The PDK used here is ASAP7 with modified .lib files: the timing, capacitance and power values were changed, while the .lef, .gds and wire RC files are unchanged. All results below are for the modified .lib, and differ from what the original PDK gives.

### src/rtl/alu_issue_ctrl.sv
// Purpose : issue controller for the execution ALU. It queues requests in a small FIFO,
//           drives acc/data/opcode into the ALU and writes its result back into the accumulator.
// Latency : a push into an idle, empty unit shows up on acc_out 3 cycles later. Back-to-back
//           requests write back once every 2 cycles.
// Backpressure: instr_ready = !full. It depends only on the FIFO count and never on instr_valid.
//
// Ports:
//   execlk, rst_n                      clock and asynchronous active-low reset
//   instr_valid/instr_ready            request handshake
//   instr_opcode, instr_data           request payload (opcode, operand or load value)
//   alu_acc, alu_data, alu_opcode      outputs to the ALU (acc, data, opcode)
//   alu_result                         ALU acc1, which the ALU registers on execlk
//   acc_out, done, busy                accumulator, write-back pulse, activity flag
//   zero_flag                          present only when ALU_ISSUE_ZFLAG_EN is defined
//
// Build option ALU_ISSUE_ZFLAG_EN: adds the registered zero_flag output, which resets to 1.
module alu_issue_ctrl #(
  parameter int unsigned DEPTH  = 4,
  parameter logic [3:0]  LDA_OP = 4'hF
) (
  input  logic        execlk,
  input  logic        rst_n,
  input  logic        instr_valid,
  output logic        instr_ready,
  input  logic [3:0]  instr_opcode,
  input  logic [31:0] instr_data,
  output logic [31:0] alu_acc,
  output logic [31:0] alu_data,
  output logic [3:0]  alu_opcode,
  input  logic [31:0] alu_result,
  output logic [31:0] acc_out,
  output logic        done,
  output logic        busy
`ifdef ALU_ISSUE_ZFLAG_EN
  ,
  output logic        zero_flag
`endif
);

  localparam int unsigned AW       = $clog2(DEPTH);
  localparam logic [AW:0] FULL_CNT = (AW+1)'(DEPTH);

  typedef enum logic [1:0] {IDLE, EXEC, WB} state_e;

  state_e        state_q;
  logic [31:0]   acc_q, acc_d;
  logic [31:0]   alu_data_q;
  logic [3:0]    alu_opcode_q;
  logic          done_q;

  logic [3:0]    op_mem_q  [DEPTH];
  logic [31:0]   dat_mem_q [DEPTH];
  logic [AW-1:0] rd_ptr_q, wr_ptr_q;
  logic [AW:0]   count_q, count_d;

  logic fifo_empty, fifo_full, push, pop;

  assign fifo_empty = (count_q == '0);
  assign fifo_full  = (count_q == FULL_CNT);
  // The full check uses the registered count, so a pop on the same edge cannot
  // make room for a push.
  assign push       = instr_valid && !fifo_full;
  assign pop        = ((state_q == IDLE) || (state_q == WB)) && !fifo_empty;

  // LDA is resolved here. For that opcode the ALU result is ignored.
  assign acc_d = (alu_opcode_q == LDA_OP) ? alu_data_q : alu_result;

  always_comb begin
    count_d = count_q;
    if (push && !pop)
      count_d = count_q + 1'b1;
    else if (!push && pop)
      count_d = count_q - 1'b1;
  end

  // The storage array is not reset. Entries are only read after they are written.
  always_ff @(posedge execlk) begin
    if (push) begin
      op_mem_q[wr_ptr_q]  <= instr_opcode;
      dat_mem_q[wr_ptr_q] <= instr_data;
    end
  end

  always_ff @(posedge execlk or negedge rst_n) begin
    if (!rst_n) begin
      rd_ptr_q <= '0;
      wr_ptr_q <= '0;
      count_q  <= '0;
    end else begin
      if (push) wr_ptr_q <= wr_ptr_q + 1'b1;
      if (pop)  rd_ptr_q <= rd_ptr_q + 1'b1;
      count_q <= count_d;
    end
  end

  // Issue / write-back FSM. All ALU-facing outputs are registered here. The
  // accumulator changes only on the edge that leaves WB, so a pop on that same
  // edge lets the next instruction see the new value during its EXEC cycle.
  always_ff @(posedge execlk or negedge rst_n) begin
    if (!rst_n) begin
      state_q      <= IDLE;
      acc_q        <= '0;
      alu_data_q   <= '0;
      alu_opcode_q <= 4'b0000;
      done_q       <= 1'b0;
`ifdef ALU_ISSUE_ZFLAG_EN
      zero_flag    <= 1'b1;
`endif
    end else begin
      done_q <= 1'b0;
      if (pop) begin
        alu_opcode_q <= op_mem_q[rd_ptr_q];
        alu_data_q   <= dat_mem_q[rd_ptr_q];
      end
      case (state_q)
        IDLE: if (pop) state_q <= EXEC;
        EXEC: state_q <= WB;   // the ALU samples the held operands on this edge
        WB: begin
          acc_q   <= acc_d;
          done_q  <= 1'b1;
`ifdef ALU_ISSUE_ZFLAG_EN
          zero_flag <= (acc_d == 32'd0);
`endif
          state_q <= pop ? EXEC : IDLE;
        end
        default: state_q <= IDLE;
      endcase
    end
  end

  assign instr_ready = !fifo_full;
  assign busy        = !fifo_empty || (state_q != IDLE);
  assign alu_acc     = acc_q;
  assign acc_out     = acc_q;
  assign alu_data    = alu_data_q;
  assign alu_opcode  = alu_opcode_q;
  assign done        = done_q;

endmodule

### config.mk
export PLATFORM = asap7
export DESIGN_NAME = alu_issue_ctrl
export DESIGN_NICKNAME = d
export VERILOG_FILES = /design/src/rtl/alu_issue_ctrl.sv
export SDC_FILE = /design/constraint.sdc
export NUM_CORES = 1
export LEC_CHECK = 0
export BC_NLDM_LIB_FILES = /design/modified/asap7sc7p5t_AO_RVT_FF_nldm_211120.lib /design/modified/asap7sc7p5t_INVBUF_RVT_FF_nldm_220122.lib /design/modified/asap7sc7p5t_OA_RVT_FF_nldm_211120.lib /design/modified/asap7sc7p5t_SIMPLE_RVT_FF_nldm_211120.lib /design/modified/asap7sc7p5t_SEQ_RVT_FF_nldm_220123.lib
export BUFFER_PORTS_ARGS = -buffer_cell BUFx2_ASAP7_75t_R
export CAP_MARGIN = 5
export CORE_MARGIN = 1.5
export CORE_UTILIZATION = 56
export CORNER = BC
export DETAILED_ROUTE_END_ITERATION = 7
export GPL_ROUTABILITY_DRIVEN = 0
export GPL_TIMING_DRIVEN = 0
export PLACE_DENSITY = 0.8
export REMOVE_ABC_BUFFERS = 1
export SLEW_MARGIN = 30
export SYNTH_ARGS = -nofsm -noshare
export SYNTH_HDL_FRONTEND = slang
export SYNTH_SLANG_ARGS = --single-unit
### constraint.sdc
# times in ps, capacitances in fF
create_clock -name execlk -period 620 [get_ports execlk]
set_input_delay 31 -clock execlk [delete_from_list [all_inputs] [get_ports execlk]]
set_output_delay 31 -clock execlk [all_outputs]
set_load 3 [all_outputs]
### asap7_excerpts/config.mk
# Some lines of asap7/config.mk
# A value set with ?= is a default, which the design's own settings replace.
export DONT_USE_CELLS          = *x1p*_ASAP7* *xp*_ASAP7*
export DONT_USE_CELLS          += SDF* ICG*
export PLACE_DENSITY ?= 0.60
export MIN_ROUTING_LAYER       ?= M2
export MIN_CLK_ROUTING_LAYER   ?= M4
export MAX_ROUTING_LAYER       ?= M7
### asap7_excerpts/tech.lef
# Some lines of asap7/lef/asap7_tech_1x_201209.lef
LAYER M1
  TYPE ROUTING ;
  DIRECTION VERTICAL ;
  PITCH 0.036 ;
  WIDTH 0.018 ;
END M1
LAYER M2
  TYPE ROUTING ;
  DIRECTION HORIZONTAL ;
  WIDTH 0.018 ;
  PITCH 0.045 0.036 ;
END M2
LAYER M3
  TYPE ROUTING ;
  DIRECTION VERTICAL ;
  PITCH 0.036 ;
  WIDTH 0.018 ;
END M3
LAYER M4
  TYPE ROUTING ;
  DIRECTION HORIZONTAL ;
  PITCH 0.048 ;
  WIDTH 0.024 ;
END M4
LAYER M5
  TYPE ROUTING ;
  DIRECTION VERTICAL ;
  PITCH 0.048 ;
  WIDTH 0.024 ;
END M5
LAYER M6
  TYPE ROUTING ;
  DIRECTION HORIZONTAL ;
  PITCH 0.064 ;
  WIDTH 0.032 ;
END M6
LAYER M7
  TYPE ROUTING ;
  DIRECTION VERTICAL ;
  PITCH 0.064 ;
  WIDTH 0.032 ;
  TYPE ROUTING ;
  DIRECTION VERTICAL ;
END M7
# Some lines of asap7/lef/asap7sc7p5t_28_R_1x_220121a.lef
SITE asap7sc7p5t
  CLASS CORE ;
  SIZE 0.054 BY 0.270 ;
END asap7sc7p5t
### asap7_excerpts/setRC.tcl
# Some lines of asap7/setRC.tcl
# Resistance in kohm and capacitance in fF, per um of wire. Final timing uses extracted values instead.
set_layer_rc -layer M2 -resistance 4.62311E-02 -capacitance 1.84542E-01
set_layer_rc -layer M3 -resistance 3.63251E-02 -capacitance 1.53955E-01
set_layer_rc -layer M4 -resistance 2.03083E-02 -capacitance 1.89434E-01
set_layer_rc -layer M5 -resistance 1.93005E-02 -capacitance 1.71593E-01
set_layer_rc -layer M6 -resistance 1.18619E-02 -capacitance 1.76146E-01
set_layer_rc -layer M7 -resistance 1.25311E-02 -capacitance 1.47030E-01
set_wire_rc -signal -resistance 3.23151E-02 -capacitance 1.73323E-01
set_wire_rc -clock -resistance 5.13971E-02 -capacitance 1.44549E-01
### asap7_excerpts/modified/cells.lib
/* Modified .lib (not the original ASAP7 values) */
/* An excerpt, not the whole library; the values are the modified ones that the flow read. It holds,
   for a selection of cell families, the type with the most total area after synthesis of the first
   run. Some cells of the worst setup path after layout of the first run are included. Some of that
   path's arcs have their delay table, with only the index points near the path's slews and loads.
   Further tables are examples, with their first few index points only. All files have the units and
   conditions of the first. Other cells, attributes and tables are omitted. */
/* /design/modified/asap7sc7p5t_AO_RVT_FF_nldm_211120.lib (modified) */
library (asap7sc7p5t_AO_RVT_FF_nldm_211120) {
  delay_model : table_lookup;
  capacitive_load_unit (1,ff);
  leakage_power_unit : "1pW";
  time_unit : "1ps";
  voltage_unit : "1V";
  nom_voltage : 0.77;
  lu_table_template (delay_template_7x7_x1) {
    variable_1 : input_net_transition;
    variable_2 : total_output_net_capacitance;
  }
  cell (AO21x1_ASAP7_75t_R) {
    area : 0.08748;
    pin (Y) {
      direction : output;
      function : "(A1 * A2) + (B)";
      timing () {
        related_pin : "A2";
        timing_sense : positive_unate;
        timing_type : combinational;
        cell_fall (delay_template_7x7_x1) {
          index_1 ("20, 40");
          index_2 ("23.04, 46.08");
          values ( \
            "64.7786, 113.698", \
            "68.4511, 117.363" \
          );
        }
      }
    }
    pin (A1) {
      direction : input;
      capacitance : 0.657208;
      rise_capacitance : 0.657208;
      fall_capacitance : 0.648293;
    }
    pin (A2) {
      direction : input;
      capacitance : 0.672223;
      rise_capacitance : 0.672223;
      fall_capacitance : 0.672041;
    }
    pin (B) {
      direction : input;
      capacitance : 0.672531;
      rise_capacitance : 0.664427;
      fall_capacitance : 0.672531;
    }
  }
  cell (AOI21x1_ASAP7_75t_R) {
    area : 0.11664;
    leakage_power () {
      value : 182.591;
    }
    pin (Y) {
      direction : output;
      function : "(!A1 * !B) + (!A2 * !B)";
    }
    pin (A1) {
      direction : input;
      capacitance : 1.31418;
      rise_capacitance : 1.29668;
      fall_capacitance : 1.31418;
    }
    pin (A2) {
      direction : input;
      capacitance : 1.15516;
      rise_capacitance : 1.15417;
      fall_capacitance : 1.15516;
    }
    pin (B) {
      direction : input;
      capacitance : 1.31612;
      rise_capacitance : 1.31612;
      fall_capacitance : 1.31348;
    }
  }
}
/* /design/modified/asap7sc7p5t_INVBUF_RVT_FF_nldm_220122.lib (modified) */
library (asap7sc7p5t_INVBUF_RVT_FF_nldm_211120) {
  lu_table_template (delay_template_7x7_x1) {
    variable_1 : input_net_transition;
    variable_2 : total_output_net_capacitance;
  }
  cell (BUFx2_ASAP7_75t_R) {
    area : 0.0729;
    leakage_power () {
      value : 153.082;
    }
    pin (Y) {
      direction : output;
      function : "A";
      timing () {
        related_pin : "A";
        timing_sense : positive_unate;
        timing_type : combinational;
        cell_rise (delay_template_7x7_x1) {
          index_1 ("5, 10, 20");
          index_2 ("1.44, 2.88");
          values ( \
            "19.5062, 23.0216", \
            "21.85, 25.3565", \
            "26.0037, 29.4883" \
          );
        }
      }
    }
    pin (A) {
      direction : input;
      capacitance : 0.432782;
      rise_capacitance : 0.432782;
      fall_capacitance : 0.43253;
    }
  }
  cell (INVx1_ASAP7_75t_R) {
    area : 0.04374;
    leakage_power () {
      value : 58.7092;
    }
    pin (Y) {
      direction : output;
      function : "!A";
    }
    pin (A) {
      direction : input;
      capacitance : 0.55381;
      rise_capacitance : 0.553779;
      fall_capacitance : 0.55381;
    }
  }
  cell (INVx2_ASAP7_75t_R) {
    area : 0.05832;
    pin (Y) {
      direction : output;
      function : "!A";
      timing () {
        related_pin : "A";
        timing_sense : negative_unate;
        timing_type : combinational;
        cell_rise (delay_template_7x7_x1) {
          index_1 ("160, 320");
          index_2 ("23.04, 46.08");
          values ( \
            "94.78, 138.625", \
            "129.013, 187.7" \
          );
        }
      }
    }
    pin (A) {
      direction : input;
      capacitance : 1.06956;
      rise_capacitance : 1.06879;
      fall_capacitance : 1.06956;
    }
  }
}
/* /design/modified/asap7sc7p5t_OA_RVT_FF_nldm_211120.lib (modified) */
library (asap7sc7p5t_OA_RVT_FF_nldm_211120) {
  lu_table_template (delay_template_7x7_x1) {
    variable_1 : input_net_transition;
    variable_2 : total_output_net_capacitance;
  }
  power_lut_template (power_template_7x7_x1) {
    variable_1 : input_transition_time;
    variable_2 : total_output_net_capacitance;
  }
  cell (OA211x2_ASAP7_75t_R) {
    area : 0.11664;
    leakage_power () {
      value : 164.805;
    }
    pin (Y) {
      direction : output;
      function : "(A1 * B * C) + (A2 * B * C)";
      timing () {
        related_pin : "A1";
        timing_sense : positive_unate;
        timing_type : combinational;
        cell_rise (delay_template_7x7_x1) {
          index_1 ("5, 10, 20");
          index_2 ("1.44, 2.88, 5.76");
          values ( \
            "20.5205, 23.5781, 28.6281", \
            "22.0254, 24.9815, 30.0558", \
            "24.9228, 27.9507, 33.0059" \
          );
        }
      }
      internal_power () {
        related_pin : "C";
        when : "(!A1 * A2 * B)";
        rise_power (power_template_7x7_x1) {
          index_1 ("5, 10, 20");
          index_2 ("1.44, 2.88");
          values ( \
            "0.229777, 0.235784", \
            "0.227647, 0.23345", \
            "0.225002, 0.229905" \
          );
        }
      }
    }
    pin (A1) {
      direction : input;
      capacitance : 0.454579;
      rise_capacitance : 0.450777;
      fall_capacitance : 0.454579;
    }
    pin (A2) {
      direction : input;
      capacitance : 0.479152;
      rise_capacitance : 0.478856;
      fall_capacitance : 0.479152;
    }
    pin (B) {
      direction : input;
      capacitance : 0.367094;
      rise_capacitance : 0.367094;
      fall_capacitance : 0.361444;
    }
    pin (C) {
      direction : input;
      capacitance : 0.375699;
      rise_capacitance : 0.375699;
      fall_capacitance : 0.368879;
    }
  }
}
/* /design/modified/asap7sc7p5t_SIMPLE_RVT_FF_nldm_211120.lib (modified) */
library (asap7sc7p5t_SIMPLE_RVT_FF_nldm_250407) {
  lu_table_template (delay_template_7x7) {
    variable_1 : input_net_transition;
    variable_2 : total_output_net_capacitance;
  }
  power_lut_template (power_template_7x7) {
    variable_1 : input_transition_time;
    variable_2 : total_output_net_capacitance;
  }
  cell (AND2x2_ASAP7_75t_R) {
    area : 0.08748;
    pin (Y) {
      direction : output;
      function : "(A * B)";
      timing () {
        related_pin : "A";
        timing_sense : positive_unate;
        timing_type : combinational;
        cell_fall (delay_template_7x7) {
          index_1 ("40, 80, 160");
          index_2 ("2.88, 5.76, 11.52");
          values ( \
            "43.353, 49.5586, 60.6951", \
            "55.448, 61.8959, 73.1981", \
            "72.9088, 79.8594, 91.4428" \
          );
        }
      }
    }
    pin (A) {
      direction : input;
      capacitance : 0.441111;
      rise_capacitance : 0.441111;
      fall_capacitance : 0.432304;
    }
    pin (B) {
      direction : input;
      capacitance : 0.450069;
      rise_capacitance : 0.449388;
      fall_capacitance : 0.450069;
    }
  }
  cell (AND3x1_ASAP7_75t_R) {
    area : 0.08748;
    cell_leakage_power : 136.702;
    leakage_power () {
      value : 136.702;
    }
    pin (Y) {
      direction : output;
      function : "(A * B * C)";
    }
    pin (A) {
      direction : input;
      capacitance : 0.509591;
      rise_capacitance : 0.508889;
      fall_capacitance : 0.509591;
    }
    pin (B) {
      direction : input;
      capacitance : 0.477709;
      rise_capacitance : 0.477709;
      fall_capacitance : 0.468995;
    }
    pin (C) {
      direction : input;
      capacitance : 0.503425;
      rise_capacitance : 0.503425;
      fall_capacitance : 0.494113;
    }
  }
  cell (NAND2x1_ASAP7_75t_R) {
    area : 0.08748;
    cell_leakage_power : 119.757;
    leakage_power () {
      value : 119.757;
    }
    pin (Y) {
      direction : output;
      function : "(!A) + (!B)";
      timing () {
        related_pin : "A";
        timing_sense : negative_unate;
        timing_type : combinational;
        cell_rise (delay_template_7x7) {
          index_1 ("5, 10, 20");
          index_2 ("0.72, 1.44");
          values ( \
            "13.0283, 16.3921", \
            "15.7819, 19.1658", \
            "20.6544, 24.6807" \
          );
        }
      }
      internal_power () {
        related_pin : "B";
        rise_power (power_template_7x7) {
          index_1 ("5, 10");
          index_2 ("0.72, 1.44");
          values ( \
            "0.202014, 0.220866", \
            "0.184248, 0.200605" \
          );
        }
      }
    }
    pin (A) {
      direction : input;
      capacitance : 1.20846;
      rise_capacitance : 1.20846;
      fall_capacitance : 1.17075;
    }
    pin (B) {
      direction : input;
      capacitance : 1.21022;
      rise_capacitance : 1.20841;
      fall_capacitance : 1.21022;
    }
  }
  cell (NOR2x1_ASAP7_75t_R) {
    area : 0.08748;
    cell_leakage_power : 113.306;
    leakage_power () {
      value : 113.306;
    }
    pin (Y) {
      direction : output;
      function : "(!A * !B)";
      timing () {
        related_pin : "A";
        timing_sense : negative_unate;
        timing_type : combinational;
        cell_rise (delay_template_7x7) {
          index_1 ("5, 10");
          index_2 ("0.72, 1.44");
          values ( \
            "10.228, 13.0756", \
            "12.0652, 15.0037" \
          );
        }
      }
    }
    pin (A) {
      direction : input;
      capacitance : 1.04586;
      rise_capacitance : 1.01064;
      fall_capacitance : 1.04586;
    }
    pin (B) {
      direction : input;
      capacitance : 1.06002;
      rise_capacitance : 1.06002;
      fall_capacitance : 1.05814;
    }
  }
  cell (OR3x1_ASAP7_75t_R) {
    area : 0.08748;
    cell_leakage_power : 195.122;
    leakage_power () {
      value : 195.122;
    }
    pin (Y) {
      direction : output;
      function : "(A) + (B) + (C)";
      timing () {
        related_pin : "A";
        timing_sense : positive_unate;
        timing_type : combinational;
        cell_rise (delay_template_7x7) {
          index_1 ("5, 10, 20");
          index_2 ("0.72, 1.44, 2.88");
          values ( \
            "9.08683, 10.9802, 14.5289", \
            "10.3669, 12.2626, 15.8182", \
            "12.1154, 14.0384, 17.6426" \
          );
        }
      }
    }
    pin (A) {
      direction : input;
      capacitance : 0.601399;
      rise_capacitance : 0.601399;
      fall_capacitance : 0.60027;
    }
    pin (B) {
      direction : input;
      capacitance : 0.564132;
      rise_capacitance : 0.553343;
      fall_capacitance : 0.564132;
    }
    pin (C) {
      direction : input;
      capacitance : 0.594567;
      rise_capacitance : 0.58251;
      fall_capacitance : 0.594567;
    }
  }
  cell (TIEHIx1_ASAP7_75t_R) {
    area : 0.04374;
    cell_leakage_power : 1.56537;
    leakage_power () {
      value : 1.56537;
    }
    pin (H) {
      direction : output;
      function : "1";
    }
  }
  cell (XNOR2x2_ASAP7_75t_R) {
    area : 0.16038;
    cell_leakage_power : 239.266;
    leakage_power () {
      value : 239.266;
    }
    pin (Y) {
      direction : output;
      function : "(A * B) + (!A * !B)";
      timing () {
        related_pin : "B";
        timing_sense : non_unate;
        timing_type : combinational;
        cell_rise (delay_template_7x7) {
          index_1 ("160, 320");
          index_2 ("1.44, 2.88, 5.76");
          values ( \
            "55.2644, 58.3904, 63.9496", \
            "70.2054, 73.3422, 78.9354" \
          );
        }
      }
    }
    pin (A) {
      direction : input;
      capacitance : 0.85497;
      rise_capacitance : 0.849906;
      fall_capacitance : 0.85497;
    }
    pin (B) {
      direction : input;
      capacitance : 0.801329;
      rise_capacitance : 0.801329;
      fall_capacitance : 0.725391;
    }
  }
}
/* /design/modified/asap7sc7p5t_SEQ_RVT_FF_nldm_220123.lib (modified) */
library (asap7sc7p5t_SEQ_RVT_FF_nldm_220123) {
  lu_table_template (delay_template_7x7) {
    variable_1 : input_net_transition;
    variable_2 : total_output_net_capacitance;
  }
  power_lut_template (passive_power_template_7x1) {
    variable_1 : input_transition_time;
  }
  cell (DFFASRHQNx1_ASAP7_75t_R) {
    area : 0.37908;
    pin (QN) {
      direction : output;
      function : "IQN";
      timing () {
        related_pin : "CLK";
        timing_sense : non_unate;
        timing_type : rising_edge;
        cell_fall (delay_template_7x7) {
          index_1 ("10, 20");
          index_2 ("5.76, 11.52, 23.04");
          values ( \
            "75.8816, 96.2327, 132.531", \
            "79.5563, 99.9039, 136.195" \
          );
        }
      }
    }
    pin (CLK) {
      direction : input;
      capacitance : 0.392459;
      rise_capacitance : 0.392459;
      fall_capacitance : 0.392307;
    }
    pin (D) {
      direction : input;
      capacitance : 0.486275;
      rise_capacitance : 0.486275;
      fall_capacitance : 0.483999;
    }
    pin (RESETN) {
      direction : input;
      capacitance : 0.626269;
      rise_capacitance : 0.626269;
      fall_capacitance : 0.624236;
    }
    pin (SETN) {
      direction : input;
      capacitance : 0.908279;
      rise_capacitance : 0.906446;
      fall_capacitance : 0.908279;
    }
    ff (IQN,IQNN) {
      clear : "!SETN";
      clocked_on : "CLK";
      next_state : "!D";
      preset : "!RESETN";
    }
  }
  cell (DFFHQNx1_ASAP7_75t_R) {
    area : 0.2916;
    leakage_power () {
      value : 232.075;
    }
    pin (QN) {
      direction : output;
      function : "IQN";
    }
    pin (CLK) {
      direction : input;
      capacitance : 0.407168;
      rise_capacitance : 0.40361;
      fall_capacitance : 0.407168;
      internal_power () {
        when : "(!D * !QN)";
        fall_power (passive_power_template_7x1) {
          index_1 ("5, 10");
          values ( \
            "0.671543, 0.666122" \
          );
        }
      }
    }
    pin (D) {
      direction : input;
      capacitance : 0.484653;
      rise_capacitance : 0.484653;
      fall_capacitance : 0.48302;
    }
    ff (IQN,IQNN) {
      clocked_on : "CLK";
      next_state : "!D";
    }
  }
}
(results with the modified .lib)
# Yosys cells after proc, flatten, opt, wreduce, memory -nomap -nowiden
# Memory sizes are Yosys's and may differ from the RTL's. A register that Yosys moved wholly into a read port is not among the register bits.
# Index checks and enable logic that the tools add are counted.
[totals]
out_inout_bits = 103
word_cells = 42
input_bits = 71
mem_count = 2
register_bits = 42
ram_bits = 144
[memory_table]
columns = ["name", "words", "width", "read_ports", "rd_ports_with_merged_regs", "wr", "line", "source"]
rows = [
  ["dat_mem_q", 4, 32, 1, 1, 1, "52", "logic [31:0] dat_mem_q [DEPTH];"],
  ["op_mem_q", 4, 4, 1, 1, 1, "51", "logic [3:0] op_mem_q [DEPTH];"],
]
[classes]
n_reduce_logical = 16
n_addsub = 4
n_mux = 9
eq_ne = 5
[op_table]
columns = ["operator", "count"]
rows = [
  ["32-bit two-way mux", 1],
  ["1-bit zero test", 6],
  ["3-bit two-way mux", 2],
  ["2-bit case mux with 3 select lines", 1],
  ["2-bit by 1-bit adder with 2-bit output, second input constant", 2],
  ["4-bit equality test, second input constant", 1],
  ["1-bit logical AND", 4],
  ["1-bit two-way mux", 4],
  ["2-bit nonzero test", 2],
  ["3-bit by 1-bit adder with 3-bit output, second input constant", 1],
  ["3-bit equality test, second input constant", 1],
  ["3-bit zero test", 1],
  ["3-bit by 1-bit subtractor with 3-bit output, second input constant", 1],
  ["2-bit by 1-bit equality test with 1-bit output, second input constant", 1],
  ["2-bit equality test, second input constant", 1],
  ["2-bit zero test", 1],
  ["1-bit logical OR", 2],
  ["2-bit two-way mux", 1],
  ["2-bit inequality test, second input constant", 1],
]

# Logic depth before layout (Yosys ltp)
# Gate-level depths: netlist of the first run.
[depth]
word_depth = 7
ltp_mapped = 7

# Least setup slack after synthesis of the first run
# OpenSTA, ideal clock, no wires.
[synth_timing]
kind = "reg-to-reg"
start = "reg count_q[0]"
end = "mem dat_mem_q[2][10]"
setup_slack_ps = 379.2
path_stages_with_launch = 8
arrival_ps = 221.2
setup_time_ps = 19.5
required_ps = 600.5
path_buffers = 3
synth_period_minus_slack_ps = 240.8
path_cell_list = "DFFASRHQNx1 -> BUFx6f -> NAND2x2 -> OA211x2 -> BUFx12f -> AND2x4 -> BUFx12f -> AO21x2"
[synth_between]
elab_chain_len = 5
[synth_rtl]
columns = ["element", "line", "source"]
rows = [
  ["start, declared", "54", "logic [AW:0] count_q, count_d;"],
  ["start signal, assigned", "92", "count_q <= count_d;"],
  ["3-bit equality test", "59", "assign fifo_full = (count_q == FULL_CNT);"],
  ["1-bit zero test", "62", "assign push = instr_valid && !fifo_full;"],
  ["1-bit logical AND", "62", ""],
  ["1-bit two-way mux", "78", "if (push) begin"],
  ["1-bit two-way mux (not written as such)", "80", "dat_mem_q[wr_ptr_q] <= instr_data;"],
  ["end, declared", "52", ""],
]
# Every way passes these cells.

# Worst setup path after layout of the first run
[layout_timing]
start = "reg count_q[0]"
end = "reg rd_ptr_q[0]"
[layout_between]
elab_chain_len = 3
[layout_rtl]
columns = ["element", "line", "source"]
rows = [
  ["3-bit zero test", "58", "assign fifo_empty = (count_q == '0);"],
  ["1-bit zero test", "63", "assign pop = ((state_q == IDLE) || (state_q == WB)) && !fifo_empty;"],
  ["1-bit logical AND", "63", ""],
  ["end signal, assigned", "91", "if (pop) rd_ptr_q <= rd_ptr_q + 1'b1;"],
  ["end, declared", "53", "logic [AW-1:0] rd_ptr_q, wr_ptr_q;"],
]
# Every way passes these cells.
# A chain may end at the register's enable or synchronous reset.

# Use of the excerpt's cells after synthesis of the first run
[synth_cell_usage]
columns = ["lib_cell", "count", "area_um2"]
rows = [
  ["DFFHQNx1", 144, 41.990],
  ["DFFASRHQNx1", 78, 29.568],
  ["OA211x2", 109, 12.714],
  ["NAND2x1", 106, 9.273],
  ["AOI21x1", 68, 7.932],
  ["AO21x1", 88, 7.698],
  ["INVx1", 151, 6.605],
  ["NOR2x1", 75, 6.561],
  ["BUFx2", 84, 6.124],
  ["AND3x1", 40, 3.499],
  ["OR3x1", 37, 3.237],
  ["XNOR2x2", 4, 0.642],
  ["AND2x2", 4, 0.350],
  ["INVx2", 2, 0.117],
  ["TIEHIx1", 1, 0.044],
  ["other types (13)", 143, 16.082],
  ["all cells", 1134, 152.434],
]

# Slew, load and delay along the final worst setup path of the first run
# Loads are pin plus wire capacitance. Wire resistance can move a delay away from a plain table lookup.
[layout_launch]
kind = "reg-to-reg"
launch_clk_at_ps = 109.6
[layout_path_arcs]
columns = ["lib_cell", "arc", "edge_in_out", "input_wire_delay_ps", "input_transition_ps", "output_load_fF", "cell_delay_ps", "out_arrival_ps"]
rows = [
  ["DFFASRHQNx1", "CLK->QN", "rise->fall", 0.0, 15.5, 6.48, 80.2, 189.8],
  ["AND2x2", "A->Y", "fall->fall", 0.5, 59.3, 4.23, 52.0, 242.3],
  ["AO21x1", "A2->Y", "fall->fall", 0.3, 24.9, 35.69, 86.2, 328.8],
  ["INVx2", "A->Y", "fall->rise", 11.3, 182.3, 34.00, 117.9, 458.0],
  ["XNOR2x2", "B->Y", "rise->rise", 3.3, 172.7, 0.58, 54.6, 515.9],
]
[layout_path_end]
arrival_ps = 516.0
required_ps = 708.6
setup_slack_ps = 192.6

(results with the modified .lib)
==> impl_metrics.tcl, run 1 <==
set metrics [dict create \
    timing.rr.end "rd_ptr_q[0]" \
    die_width_um 19.5 \
    gr-usage-all-layers 0.108 \
    mappedNetlistArea_um2 152 \
    port_buffers 173 \
    final_layout_size_suffix_gt1_frac 0.471 \
    grt_pass1_wl_mm 5.55 \
    postPlaceCellArea_um2 168 \
    timing.critical_path.fanout_max 39 \
    synth.avg_cell_area_um2 0.134 \
    finalCritPeriodShare 0.689 \
    reg2reg_setup_slack_ps 193 \
    timing_worst_slew_pin_value_ps 214 \
    route.detailed.vias_per_inst 6.76 \
    synthDistinctLibCells 28 \
    hold_path.class "in2reg" \
    max_cap_viol_count 0 \
    timing.setup.critical_path_class "reg2reg" \
    grt_remaining_overflow 0 \
    drc 0 \
    design_area_um2 196 \
    firstDrtPassIters 4 \
    final-setup-viol-count 0 \
    cts.repair.resized 0 \
    seq_power_share 0.353 \
    routed_wl_mm 3.49 \
    clkLatencyLatePin_ps 110 \
    dr.first_iter.drc_count 217 \
    wl_per_cell_um 1.99 \
    tightest_slew_margin_relative_to_the_limit 0.332 \
    initial_core_util 0.571 \
    power.share.clock 0.121 \
    r2r_cells 4 \
    placeableCoreArea_um2 267 \
    comb_power_share 0.527 \
    timing.critical_path.to_type "flop" \
    minimum_clock_period_ps 427 \
    ioPinCount 174 \
    crit_path_start_kind "flop" \
    netlist_instances 1134 \
    critical_path_required_ps 709 \
    rows 60 \
    power.density_nw_per_um2 16600 \
    hold_path_startpoint "alu_result[30]" \
    timing.rr.start "count_q[0]" \
    result_of_the_run "finished clean" \
    num_antenna_cells 0 \
    grt_start_max_net_pins 40 \
    num-nets-final 1687 \
    die_area_um2 380 \
    cts-buffers-inserted 28 \
    swShare 0.361 \
    chipHeight_um 19.5 \
    sequential_cell_area_fraction_in_the_yosys_report 0.469 \
    min_to "acc_out[30]" \
    grt_pass1_vias 11300 \
    yosys_warnings 1 \
    crit_arrival_ps 516 \
    switching_power_of_the_nets_mw 1.17 \
    final_hold_viol_count 0 \
    clock_tree.htree_level_count 1 \
    post_dp_hpwl_mm 2.12 \
    totalPowerFinal_mw 3.26 \
    clk_pin_slew_ps 16 \
    postRouteAntennaNets 0 \
    area.growth.synth_to_final_pct 28.8 \
    final_count_of_pins_violating_max_slew 0 \
    fin_worst_skew_ps 6.81 \
    vias 11900 \
    rsz0062_at_grt "no" \
    max-vdd-ir-drop_mv 7.77 \
    fillCellCount 1198 \
    power.static_leakage_nw 200 \
    tritoncts "done" \
    internal_power_mw 2.08 \
    maxClockFrequency_ghz 2.34 \
    cts.sinks 222 \
    worstHoldPathCells 6 \
    cts_max_path_buffers 3 \
    postSynthRegisterBits 222 \
    tns_ps 0 \
    clock_tree.root_cell "BUFx4_ASAP7_75t_R" \
    hold_slack_ps 4.85 \
]
## how the worst max path moves through the flow
stage | start | to | slack (ps)
2_1_floorplan | rd_ptr_q[0] | alu_data[0] | -23
3_3_place_gp | rd_ptr_q[0] | alu_data[21] | -120
3_5_place_dp | count_q[0] | rd_ptr_q[0] | 205
4_1_cts | count_q[0] | rd_ptr_q[0] | 198
5_1_grt | count_q[0] | rd_ptr_q[0] | 184
6_report | count_q[0] | rd_ptr_q[0] | 193
## worst max-delay path, stage by stage (launching register included)
cell and delay (ps):
DFFASRHQNx1_ASAP7_75t_R 80, AND2x2_ASAP7_75t_R 52, AO21x1_ASAP7_75t_R 86, INVx2_ASAP7_75t_R 118, XNOR2x2_ASAP7_75t_R 55
## power by group through the flow
| stage | logic, mW | registers [mW] | clock network, mW |
|---|---|---|---|
| after CTS | 1.70 | 1.16 | 0.395 |
| final | 1.72 | 1.15 | 0.394 |
| after detailed placement | 1.60 | 1.17 | 0 |
| after floorplan | 1.26 | 1.22 | 0 |
| after global placement | 1.50 | 1.24 | 0 |
| after global routing | 1.79 | 1.16 | 0.412 |
## through the flow
step,utilization,setup slack [ps],instances
finish,0.736,193,1757
global route,0.736,184,1757
CTS,0.734,198,1754
detailed placement,0.631,205,1418
global placement,0.602,-120,1382
floorplan,-,-23.3,1089
## cell type report
cell class | count | area [µm²] | share of cell area
well taps | 120 | 3.50 | 0.0178
repair buffers | 497 | 41.3 | 0.211
inverters | 153 | 6.74 | 0.0343
multi-input cells | 636 | 62.9 | 0.320
flip-flops and latches | 222 | 71.6 | 0.365
clock inverters | 2 | 0.117 | 0.000594
clock buffers | 49 | 6.72 | 0.0342
tie cells | 78 | 3.41 | 0.0174
## what timing repair did
action | CTS | global route
endpoints found under the hold margin | 227 | 1
endpoints found under the setup margin | 0 | 0
setup buffers | 0 | 0
hold buffers | 285 | 1
## placed cells by master (no fill, tap or decap), types with 2 or more instances in the layout
| cell type | synthesis | layout |
|---|---|---|
| XNOR2x2_ASAP7_75t_R | 4 | 4 |
| BUFx2_ASAP7_75t_R | 84 | 467 |
| BUFx12f_ASAP7_75t_R | 8 | 2 |
| NAND2x2_ASAP7_75t_R | 2 | 3 |
| DFFASRHQNx1_ASAP7_75t_R | 78 | 78 |
| OA211x2_ASAP7_75t_R | 109 | 109 |
| BUFx8_ASAP7_75t_R | 0 | 26 |
| INVx1_ASAP7_75t_R | 151 | 150 |
| BUFx3_ASAP7_75t_R | 20 | 2 |
| BUFx4_ASAP7_75t_R | 0 | 6 |
| AND2x2_ASAP7_75t_R | 4 | 4 |
| OR3x1_ASAP7_75t_R | 37 | 37 |
| TIEHIx1_ASAP7_75t_R | 1 | 78 |
| AND3x1_ASAP7_75t_R | 40 | 40 |
| DFFHQNx1_ASAP7_75t_R | 144 | 144 |
| AO21x1_ASAP7_75t_R | 88 | 88 |
| BUFx4f_ASAP7_75t_R | 5 | 7 |
| BUFx16f_ASAP7_75t_R | 0 | 11 |
| NAND2x1_ASAP7_75t_R | 106 | 105 |
| BUFx6f_ASAP7_75t_R | 5 | 23 |
| INVx2_ASAP7_75t_R | 2 | 5 |
| AO21x2_ASAP7_75t_R | 60 | 60 |
| BUFx12_ASAP7_75t_R | 0 | 2 |
| AOI21x1_ASAP7_75t_R | 68 | 68 |
| NOR2x1_ASAP7_75t_R | 75 | 75 |
| OA21x2_ASAP7_75t_R | 37 | 37 |
## sequential cells by signal, summed over array words and instances (netlist names)
signal      flops
done            1
dat_mem_q     128
alu_data       32
count_q         3
rd_ptr_q        2
alu_opcode      4
wr_ptr_q        2
state_q         2
op_mem_q       16
acc_out        32
## logic make-up after synthesis
family / count (synthesis) / share of synthesized area
buf+inv: 275 / 0.118
flops: 222 / 0.469
compound gates: 363 / 0.252
other cells: 1 / 0.000287
simple gates: 269 / 0.156
xor+xnor: 4 / 0.00421
## synthesized netlist by cell type
| master | n | area (µm²) |
|---|---|---|
| INVx1_ASAP7_75t_R | 151 | 6.60 |
| DFFHQNx1_ASAP7_75t_R | 144 | 42.0 |
| OA211x2_ASAP7_75t_R | 109 | 12.7 |
| NAND2x1_ASAP7_75t_R | 106 | 9.27 |
| AO21x1_ASAP7_75t_R | 88 | 7.70 |
| BUFx2_ASAP7_75t_R | 84 | 6.12 |
| DFFASRHQNx1_ASAP7_75t_R | 78 | 29.6 |
| NOR2x1_ASAP7_75t_R | 75 | 6.56 |
| AOI21x1_ASAP7_75t_R | 68 | 7.93 |
| AO21x2_ASAP7_75t_R | 60 | 6.12 |
| AND3x1_ASAP7_75t_R | 40 | 3.50 |
| OA21x2_ASAP7_75t_R | 37 | 3.78 |
| OR3x1_ASAP7_75t_R | 37 | 3.24 |
| BUFx3_ASAP7_75t_R | 20 | 1.75 |
| BUFx12f_ASAP7_75t_R | 8 | 2.10 |
| BUFx4f_ASAP7_75t_R | 5 | 0.583 |
| BUFx6f_ASAP7_75t_R | 5 | 0.729 |
| AND2x2_ASAP7_75t_R | 4 | 0.350 |
| XNOR2x2_ASAP7_75t_R | 4 | 0.642 |
| INVx2_ASAP7_75t_R | 2 | 0.117 |
| NAND2x2_ASAP7_75t_R | 2 | 0.292 |
| AND2x4_ASAP7_75t_R | 1 | 0.146 |
| AND4x1_ASAP7_75t_R | 1 | 0.102 |
| AOI211x1_ASAP7_75t_R | 1 | 0.175 |
| OR2x2_ASAP7_75t_R | 1 | 0.0875 |
| OR4x1_ASAP7_75t_R | 1 | 0.102 |
| OR5x1_ASAP7_75t_R | 1 | 0.117 |
| TIEHIx1_ASAP7_75t_R | 1 | 0.0437 |
## routing by layer
metal / wire length [µm] / up-vias / part of all wire / GRT usage
M1: - / 4588 / - / -
M2: 1200 / 6373 / 0.34 / 0.238
M3: 1810 / 787 / 0.52 / 0.240
M4: 363 / 134 / 0.10 / 0.0186
M5: 122 / 0 / 0.035 / 0.0244
M6: 0 / 0 / 0 / 0
M7: 0 / - / 0 / 0
(Power assumes the default switching activity.)
==> run 2: changes to the inputs <==
CORE_UTILIZATION = 52   (was 56)
PLACE_DENSITY = 0.78   (was 0.8)
clock period = 370 ps   (was 620 ps; I/O delays follow)
(results with the modified .lib)
==> run 2 against run 1 <==
Net effect: combinational power rose by 69%; critical endpoint is now dat_mem_q[3][9]; clock power is 72% higher; via count increased by 2.6%; maximum frequency up 17%; total power rose by 69%; die area rose by 6.5%.
==> impl_metrics.tcl, run 2 (synthesized netlist as in run 1, its figures left out) <==
set metrics [dict create \
    firstDrtPassIters 4 \
    num_antenna_cells 0 \
    layout.cells.most_common_list "BUFx2_ASAP7_75t_R (521), INVx1_ASAP7_75t_R (150), DFFHQNx1_ASAP7_75t_R (144)" \
    postRouteAntennaNets 0 \
    timing.critical_path.fanout_max 22 \
    grt_pass1_wl_mm 5.64 \
    clk_pin_slew_ps 17 \
    timing.critical_path.to_type "flop" \
    cell_family_contributing_the_most_delay_on_the_critical_path "buffers and inverters" \
    rows 62 \
    drc 0 \
    gr-usage-all-layers 0.104 \
    post_cts.repair.setup_buffers 0 \
    worst-path-buf-inv 4 \
    area.growth.synth_to_final_pct 31.7 \
    post-route-worst-setup-slack_ps 6.25 \
    critical_path_cell_by_cell "BUFx6f -> NOR2x1 -> OA211x2 -> BUFx16f -> BUFx16f -> NOR2x1 -> AO21x1 -> BUFx2" \
    cts-buffers-inserted 29 \
    grt_pass1_vias 11200 \
    minimum_clock_period_ps 364 \
    post_placement_setup_slack_ps -45.3 \
    clock_tree.htree_level_count 1 \
    grt_remaining_overflow 0 \
    result_of_the_run "finished clean" \
    max_cap_viol_count 0 \
    dr.first_iter.drc_count 259 \
    timing_worst_slew_pin_value_ps 132 \
    finalCritPeriodShare 0.983 \
    die_area_um2 405 \
    hold_slack_ps 5.26 \
    max-vdd-ir-drop_mv 8.19 \
    clock_tree.root_cell "BUFx4_ASAP7_75t_R" \
    die_width_um 20.1 \
    placeableCoreArea_um2 286 \
    critical_path_required_ps 468 \
    max_stage_delay_ps 99 \
    routed_wl_mm 3.67 \
    grt_start_max_net_pins 40 \
    vias 12200 \
    fin_worst_skew_ps 6.62 \
    postPlaceCellArea_um2 169 \
    cts.sinks 222 \
    power.density_nw_per_um2 27500 \
    rsz0062_at_grt "no" \
    clkLatencyLatePin_ps 111 \
    maxClockFrequency_ghz 2.75 \
    tightest_slew_margin_relative_to_the_limit 0.589 \
    timing.setup.critical_path_class "reg2reg" \
    layout_commonest_cell "BUFx2_ASAP7_75t_R" \
    power.static_leakage_nw 205 \
    post_dp_hpwl_mm 2.16 \
    hold_path.class "in2reg" \
    design_area_um2 201 \
    crit_arrival_ps 462 \
    tritoncts "done" \
    port_buffers 173 \
    final_layout_size_suffix_gt1_frac 0.489 \
    num-nets-final 1742 \
    initial_core_util 0.534 \
    wl_per_cell_um 2.02 \
    totalPowerFinal_mw 5.51 \
    crit_path_start_kind "flop" \
    final_hold_viol_count 0 \
    final-setup-viol-count 0 \
    cts_max_path_buffers 3 \
    largest_register_ff_count 128 \
    top_register "dat_mem_q" \
    ioPinCount 174 \
    final_count_of_pins_violating_max_slew 0 \
    crit_slowest_cell "DFFASRHQNx1_ASAP7_75t_R" \
    chipHeight_um 20.1 \
    route.detailed.vias_per_inst 6.71 \
]
==> run 2: cell type report <==
class / instances / area [µm²]
fill: 1273 / 84.8
sequential: 222 / 71.6
multi-input combinational: 637 / 63.0
timing repair buffer: 550 / 45.3
clock buffer: 51 / 6.97
inverter: 153 / 6.77
tap: 124 / 3.62
tie: 78 / 3.41
clock inverter: 2 / 0.117
==> run 2: path summary, 6_finish.rpt <==
check,cells past startpoint,endpoint,slack (ps),startpoint
setup / recovery,8,dat_mem_q[3][9],6,wr_ptr_q[0]
hold / removal,7,acc_out[29],5,alu_result[29]
setup reg to reg,8,dat_mem_q[3][9],6,wr_ptr_q[0]
hold reg to reg,1,acc_out[10],48,acc_out[10]
max in group asynchronous,7,alu_data[16],257,rst_n
min in group asynchronous,6,alu_data[6],13,rst_n
==> run 2: worst min-delay path, cell delays in order <==
cell	delay, ps
BUFx2_ASAP7_75t_R	16
BUFx2_ASAP7_75t_R	19
BUFx2_ASAP7_75t_R	20
NAND2x1_ASAP7_75t_R	14
BUFx2_ASAP7_75t_R	21
OA211x2_ASAP7_75t_R	18
AOI21x1_ASAP7_75t_R	5
==> run 2: report_power, final <==
| part | internal, mW | switching (mW) | leakage (nW) |
|---|---|---|---|
| Combinational | 1.53 | 1.38 | 146 |
| Clock | 0.403 | 0.276 | 10.1 |
| Sequential | 1.59 | 0.343 | 49.2 |
==> run 2: repair_timing <==
item                                    in CTS  in global routing
gates resized for setup                      3                  0
hold endpoints to repair                   259                 18
endpoints found under the setup margin      39                 12
cloned                                       0                  1
pin swaps                                    0                  0
hold buffers                               298                 42
==> run 2: metrics by stage <==
step	TNS [ps]	util	instances
floorplan	-25101	-	1089
global placement	-46398	0.563	1386
detailed placement	-1100	0.591	1423
CTS	0	0.692	1774
global route	0	0.703	1817
finish	0	0.703	1817
==> run 2: layer usage <==
layer  part of all wire  wire, µm  vias up  global-route usage
M1                    -         -     4702                   -
M2                 0.35      1290     6509               0.239
M3                 0.50      1840      842               0.220
M4                 0.11       411      132              0.0198
M5                0.035       129        0              0.0243
M6                    0         0        0                   0
M7                    0         0        -                   0
